`config.mk`:
```
export PLATFORM = ihp-sg13g2
export DESIGN_NAME = stepgen_array
export DESIGN_NICKNAME = d
export VERILOG_FILES = /design/src/rtl/stepgen_array.sv
export SDC_FILE = /design/constraint.sdc
export NUM_CORES = 2
export LEC_CHECK = 0
export BUFFER_PORTS_ARGS = -buffer_cell sg13g2_buf_1
export CORE_AREA = 24 24 491 494
export CTS_CLUSTER_DIAMETER = 30
export DETAILED_ROUTE_END_ITERATION = 7
export DIE_AREA = 0 0 515 518
export HOLD_SLACK_MARGIN = 0.02
export PLACE_DENSITY = 0.51
export SLEW_MARGIN = 25
export SYNTH_ARGS = -nofsm -noshare
export SYNTH_HDL_FRONTEND = slang
export SYNTH_SLANG_ARGS = --single-unit
```
`constraint.sdc`:
```
create_clock -name clk -period 9.6 [get_ports clk]
set_clock_uncertainty 0.2 [all_clocks]
set_input_delay 1.92 -clock clk [delete_from_list [all_inputs] [get_ports clk]]
set_output_delay 1.92 -clock clk [all_outputs]
set_load 0.005 [all_outputs]
```
`src/rtl/stepgen_array.sv`:
```
// stepgen_array: N-channel step/dir generator.
// Each channel runs an NCO accumulator on |cmd| and a pulse FSM. The FSM enforces
// a DIR setup delay on reversal, fixed STP high/low widths and signed position
// feedback. A step request that arrives while one is already pending is dropped
// and flagged in a sticky overrun bit.
module stepgen_array #(
  parameter int CHANNELS    = 5,
  parameter int ACC_WIDTH   = 32,
  parameter int PULSE_WIDTH = 48,
  parameter int DIR_SETUP   = 96
) (
  input  logic                  clk,
  input  logic                  rst,
  input  logic                  error,
  input  logic [CHANNELS-1:0]   joint_enable,
  input  logic [CHANNELS*32-1:0] joint_freq_cmd,
  input  logic                  cmd_strobe,
  output logic [CHANNELS*32-1:0] joint_feedback,
  output logic [CHANNELS-1:0]   STP,
  output logic [CHANNELS-1:0]   DIR,
  output logic [CHANNELS-1:0]   overrun
);

  localparam int CNT_MAX = (PULSE_WIDTH > DIR_SETUP) ? PULSE_WIDTH : DIR_SETUP;
  localparam int CW      = $clog2(CNT_MAX + 1);
  localparam logic [CW-1:0] HIGH_LOAD  = CW'(PULSE_WIDTH - 1);
  // LOW is one cycle shorter than HIGH: the IDLE cycle that follows completes
  // the minimum low time, so back-to-back steps run at exactly 2*PULSE_WIDTH.
  localparam logic [CW-1:0] LOW_LOAD   = CW'(PULSE_WIDTH - 2);
  localparam logic [CW-1:0] SETUP_LOAD = CW'(DIR_SETUP - 1);

  typedef enum logic [1:0] {IDLE, SETUP, HIGH, LOW} state_t;

  for (genvar g = 0; g < CHANNELS; g++) begin : g_ch
    logic [31:0]          cmd_q;
    logic [31:0]          absv;
    logic [ACC_WIDTH-1:0] mag;
    logic [ACC_WIDTH-1:0] acc;
    logic [ACC_WIDTH-1:0] acc_sum;
    logic                 carry;
    logic                 pending;
    logic                 want_dir;
    logic                 dir_ok;
    logic                 active;
    logic                 consume;
    state_t               state;
    logic [CW-1:0]        cnt;
    logic                 stp_q;
    logic                 dir_q;
    logic                 ovr_q;
    logic [31:0]          fb;

    // Magnitude of the latched command, clamped to the accumulator range.
    always_comb begin
      absv = cmd_q[31] ? (32'd0 - cmd_q) : cmd_q;
      if (absv == 32'h8000_0000) absv = 32'h7FFF_FFFF;
      mag = ((absv >> ACC_WIDTH) != 32'd0) ? '1 : ACC_WIDTH'(absv);
    end

    // Accumulator step, requested direction and the cycle in which the FSM takes the pending request.
    always_comb begin
      {carry, acc_sum} = {1'b0, acc} + {1'b0, mag};
      want_dir = ~cmd_q[31] & (cmd_q != 32'd0);
      dir_ok   = (cmd_q == 32'd0) | (dir_q == want_dir);
      active   = joint_enable[g] & ~error;
      consume  = active & (((state == IDLE) & pending & dir_ok) |
                           ((state == SETUP) & (cnt == '0)));
    end

    // Command latch: all channels load together on the strobe.
    always_ff @(posedge clk) begin
      if (rst)             cmd_q <= '0;
      else if (cmd_strobe) cmd_q <= joint_freq_cmd[32*g +: 32];
    end

    // NCO accumulator, 1-deep pending request and sticky overrun.
    always_ff @(posedge clk) begin
      if (rst) begin
        acc     <= '0;
        pending <= 1'b0;
        ovr_q   <= 1'b0;
      end else if (!active) begin
        acc     <= '0;
        pending <= 1'b0;
      end else begin
        if (cmd_q != 32'd0) acc <= acc_sum;
        if ((cmd_q != 32'd0) && carry) begin
          pending <= 1'b1;
          if (pending && !consume) ovr_q <= 1'b1;
        end else if (consume) begin
          pending <= 1'b0;
        end
      end
    end

    // Pulse FSM: DIR setup on reversal, fixed-width STP high/low, feedback count.
    always_ff @(posedge clk) begin
      if (rst) begin
        state <= IDLE;
        cnt   <= '0;
        stp_q <= 1'b0;
        dir_q <= 1'b0;
        fb    <= '0;
      end else begin
        case (state)
          IDLE: begin
            if (active && pending) begin
              if (dir_ok) begin
                state <= HIGH;
                stp_q <= 1'b1;
                cnt   <= HIGH_LOAD;
                fb    <= dir_q ? (fb + 32'd1) : (fb - 32'd1);
              end else begin
                state <= SETUP;
                dir_q <= want_dir;
                cnt   <= SETUP_LOAD;
              end
            end
          end
          SETUP: begin
            if (!active) begin
              state <= IDLE;
            end else if (cnt == '0) begin
              state <= HIGH;
              stp_q <= 1'b1;
              cnt   <= HIGH_LOAD;
              fb    <= dir_q ? (fb + 32'd1) : (fb - 32'd1);
            end else begin
              cnt <= cnt - 1'b1;
            end
          end
          HIGH: begin
            if (cnt == '0) begin
              state <= LOW;
              stp_q <= 1'b0;
              cnt   <= LOW_LOAD;
            end else begin
              cnt <= cnt - 1'b1;
            end
          end
          LOW: begin
            if (cnt == '0) state <= IDLE;
            else           cnt   <= cnt - 1'b1;
          end
          default: state <= IDLE;
        endcase
      end
    end

    assign STP[g]                  = stp_q;
    assign DIR[g]                  = dir_q;
    assign overrun[g]              = ovr_q;
    assign joint_feedback[32*g +: 32] = fb;
  end

endmodule

```
==> flow_metrics.py <==
metrics = {
    "outcome": {
        "outcome": "finished with violations",
        "violations": "max-fanout violations",
    },
    "sta": {
        "setup_viol": 0,
        "final.setup.worst_slack_ns": 4.67,
        "fin_tns_setup_ns": 0,
        "clock.fmax_mhz": 203,
        "rsz0062_at_grt": "false",
        "max_slew_margin": 0.734,
        "fin_crit_sh": 0.514,
        "drv_fanout": 2,
        "hold_violations": 0,
        "maxSlewViolCount": 0,
        "tightest_slew_ns": 0.666,
        "timing.hold.ws_ns": 0.0892,
        "post-route-min-period_ns": 4.93,
    },
    "layout": {
        "final_common_cell": "nor2_1",
        "regArea_um2": 26700,
        "postLayoutCellArea_um2": 91800,
        "multi_input_area_um2": 41400,
        "n_fill_cell": 13600,
        "syn2layout_area_growth_pct": 20.8,
        "final_cell_mix": "nor2_1, buf_1, nand2_1",
        "num-nets-final": 6684,
        "fin_cells": 6671,
        "finish.utilization": 0.423,
        "drive_gt1_frac": 0.0535,
    },
    "grt": {
        "grt_max_degree": 17,
        "grt_first_pass_wirelength_um": 252000,
        "track_usage": 0.0776,
        "grt_pass1_vias": 38300,
        "grt-ovfl-total": 0,
        "grt_antenna_before_repair": 0,
    },
    "power": {
        "ir_drop_v": 0.00318,
        "p_leak_nw": 8330,
        "p_per_area_nw_per_um2": 103,
        "fin_total_pwr_mw": 9.45,
    },
    "logic_synthesis": {
        "synth.avg_cell_area_um2": 12.9,
        "yosys.area.top_type": "dfrbpq_1",
        "synthTopCellsByArea": "dfrbpq_1, xnor2_1, buf_1",
        "synth_cells": 5872,
        "synth_top_area_frac": 0.351,
        "ys.flop_type": "dfrbpq_1",
        "syn_area_um2": 76000,
        "yosysUniqueCellTypes": 35,
        "ys.warnings.count": 1,
        "ys_seq_area_frac": 0.351,
        "synth-seq-cells": 545,
    },
    "clock_tree": {
        "cts.repair.resized": 0,
        "clk_latency_ns": 0.44,
        "root_buffer": "buf_16",
        "clockBufferDepth": 4,
        "clock_sinks": 545,
        "htreeDepth": 5,
        "cts.reportedPaths.clkPinSlew_ns": 0.02,
        "cts_tree": "done",
        "cts_buffers": 268,
        "cts_setup_buffers": 0,
        "ctsHoldBuffers": 0,
    },
    "placed_design": {
        "dp_slack_ns": 4.69,
        "dpl.hpwl_um": 129000,
        "gp_congestion": 0.522,
        "postPlaceCellArea_um2": 78300,
        "port_buffers": 343,
        "dp_cells": 6245,
    },
    "detailed_routing": {
        "drtIter0Drc": 1691,
        "postRouteAntennaNets": 0,
        "vias_per_cell": 5.73,
        "wl_um": 164000,
        "routed-via-count": 38200,
        "dr.pass1.iters": 5,
        "drc": 0,
        "wire_per_inst_um": 24.5,
    },
    "floorplan": {
        "io_pins": 344,
        "core_area_um2": 217000,
        "design.die.area_um2": 267000,
        "start_util": 0.350,
        "die_x_um": 515,
        "tap_cells": 0,
        "fp-row-count": 123,
        "dieHeight_um": 518,
    },
    "worst_setup_path": {
        "path_cells": "nor4_1 -> nand4_1 -> nor3_1 -> buf_1 -> a221oi_1 -> nand4_1 -> and4_1 -> nand3_1 -> nor4_1 -> nor3_1 -> a22oi_1 -> nand4_1 -> and3_1 -> a221oi_1 -> or4_1 -> nor4_2 -> a221oi_1 -> a221oi_1 -> or3_1 -> a21o_2 -> o21ai_1",
        "cpMostUsedCell": "a221oi_1",
        "crit_family": "simple AND/OR/NAND/NOR gates",
        "path_class": "reg2reg",
        "slowest_stage": "nor3_1",
        "arrival_ns": 5.03,
        "slowest_delay_ns": 0.65,
        "startpoint_type": "flip-flop",
        "cp_max_fo": 8,
        "rrSetupSlack_ns": 4.67,
        "setup.worst_path.end_class": "flip-flop",
        "crit_required_ns": 9.70,
        "path_buf_inv": 1,
    },
    "hold_path": {
        "hold_path_class": "reg2reg",
    },
    "run": {
        "drv_cap": 0,
    },
}
==> metal layers <==
metal / routed length (um) / GRT usage / vias up
Metal5: 16 / 0 / -
Metal4: 2980 / 0.000296 / 3
Metal3: 74900 / 0.132 / 503
Metal2: 85700 / 0.182 / 17000
Metal1: - / - / 20600
==> where the power goes <==
group / total, mW / switching [mW] / internal [mW]
registers: 3.21 / 0.0542 / 3.16
clock network: 5.61 / 1.35 / 4.26
logic: 0.626 / 0.377 / 0.249
total: 9.45 / 1.78 / 7.66
==> path summary, 6_finish.rpt <==
path / from / endpoint / cells after the start
max: g_ch[0].cmd_q[24] / g_ch[0].ovr_q / 21
max reg2reg: g_ch[0].cmd_q[24] / g_ch[0].ovr_q / 21
min reg2reg: g_ch[4].ovr_q / g_ch[4].ovr_q / 2
min: g_ch[4].ovr_q / g_ch[4].ovr_q / 2
==> synthesized netlist by cell type, types with 2 or more instances <==
master and count:
a21o_1 85, a21oi_1 474, a21oi_2 4, a221oi_1 69, a22oi_1 104, and2_1 93, and3_1 40, and4_1 39
buf_1 720, buf_2 73, buf_4 31, buf_8 5, dfrbpq_1 545, inv_1 257, mux2_1 35, nand2_1 557
nand2b_1 259, nand3_1 178, nand3b_1 28, nand4_1 67, nor2_1 703, nor2_2 2, nor2b_1 75, nor3_1 178
nor3_2 7, nor4_1 84, nor4_2 10, o21ai_1 468, or2_1 87, or3_1 57, or4_1 45, xnor2_1 370
xor2_1 121
==> sequential cells by signal, summed over array words and instances (netlist names) <==
register	flops
g_ch.cmd_q	160
g_ch.ovr_q	5
g_ch.dir_q	5
g_ch.state	10
g_ch.fb	160
g_ch.stp_q	5
g_ch.acc	160
g_ch.pending	5
g_ch.cnt	35
==> worst reg2reg max path, stage by stage (launching register included) <==
cell and delay, ns:
dfrbpq_1 0.21, nor4_1 0.25, nand4_1 0.40, nor3_1 0.65
buf_1 0.31, a221oi_1 0.12, nand4_1 0.10, and4_1 0.22
nand3_1 0.13, nor4_1 0.15, nor3_1 0.09, a22oi_1 0.17
nand4_1 0.22, and3_1 0.17, a221oi_1 0.20, or4_1 0.16
nor4_2 0.06, a221oi_1 0.36, a221oi_1 0.20, or3_1 0.19
a21o_2 0.15, o21ai_1 0.09
==> kinds of logic after synthesis <==
family / count (synthesis) / share of synthesized area
mux: 35 / 0.00836
compound gates: 1205 / 0.156
other cells: 1 / 0.0000955
flops: 545 / 0.351
xor+xnor: 491 / 0.0938
buf+inv: 1086 / 0.103
simple gates: 2509 / 0.287
==> layout make-up <==
type | instances | area share
Antenna cell | 2 | 0.000119
Tie cell | 545 | 0.0431
Inverter | 257 | 0.0152
Clock inverter | 139 | 0.00927
Sequential cell | 545 | 0.291
Multi-Input combinational cell | 4240 | 0.451
Clock buffer | 285 | 0.138
Timing Repair Buffer | 658 | 0.0520
Power figures use the tool's default switching activity.
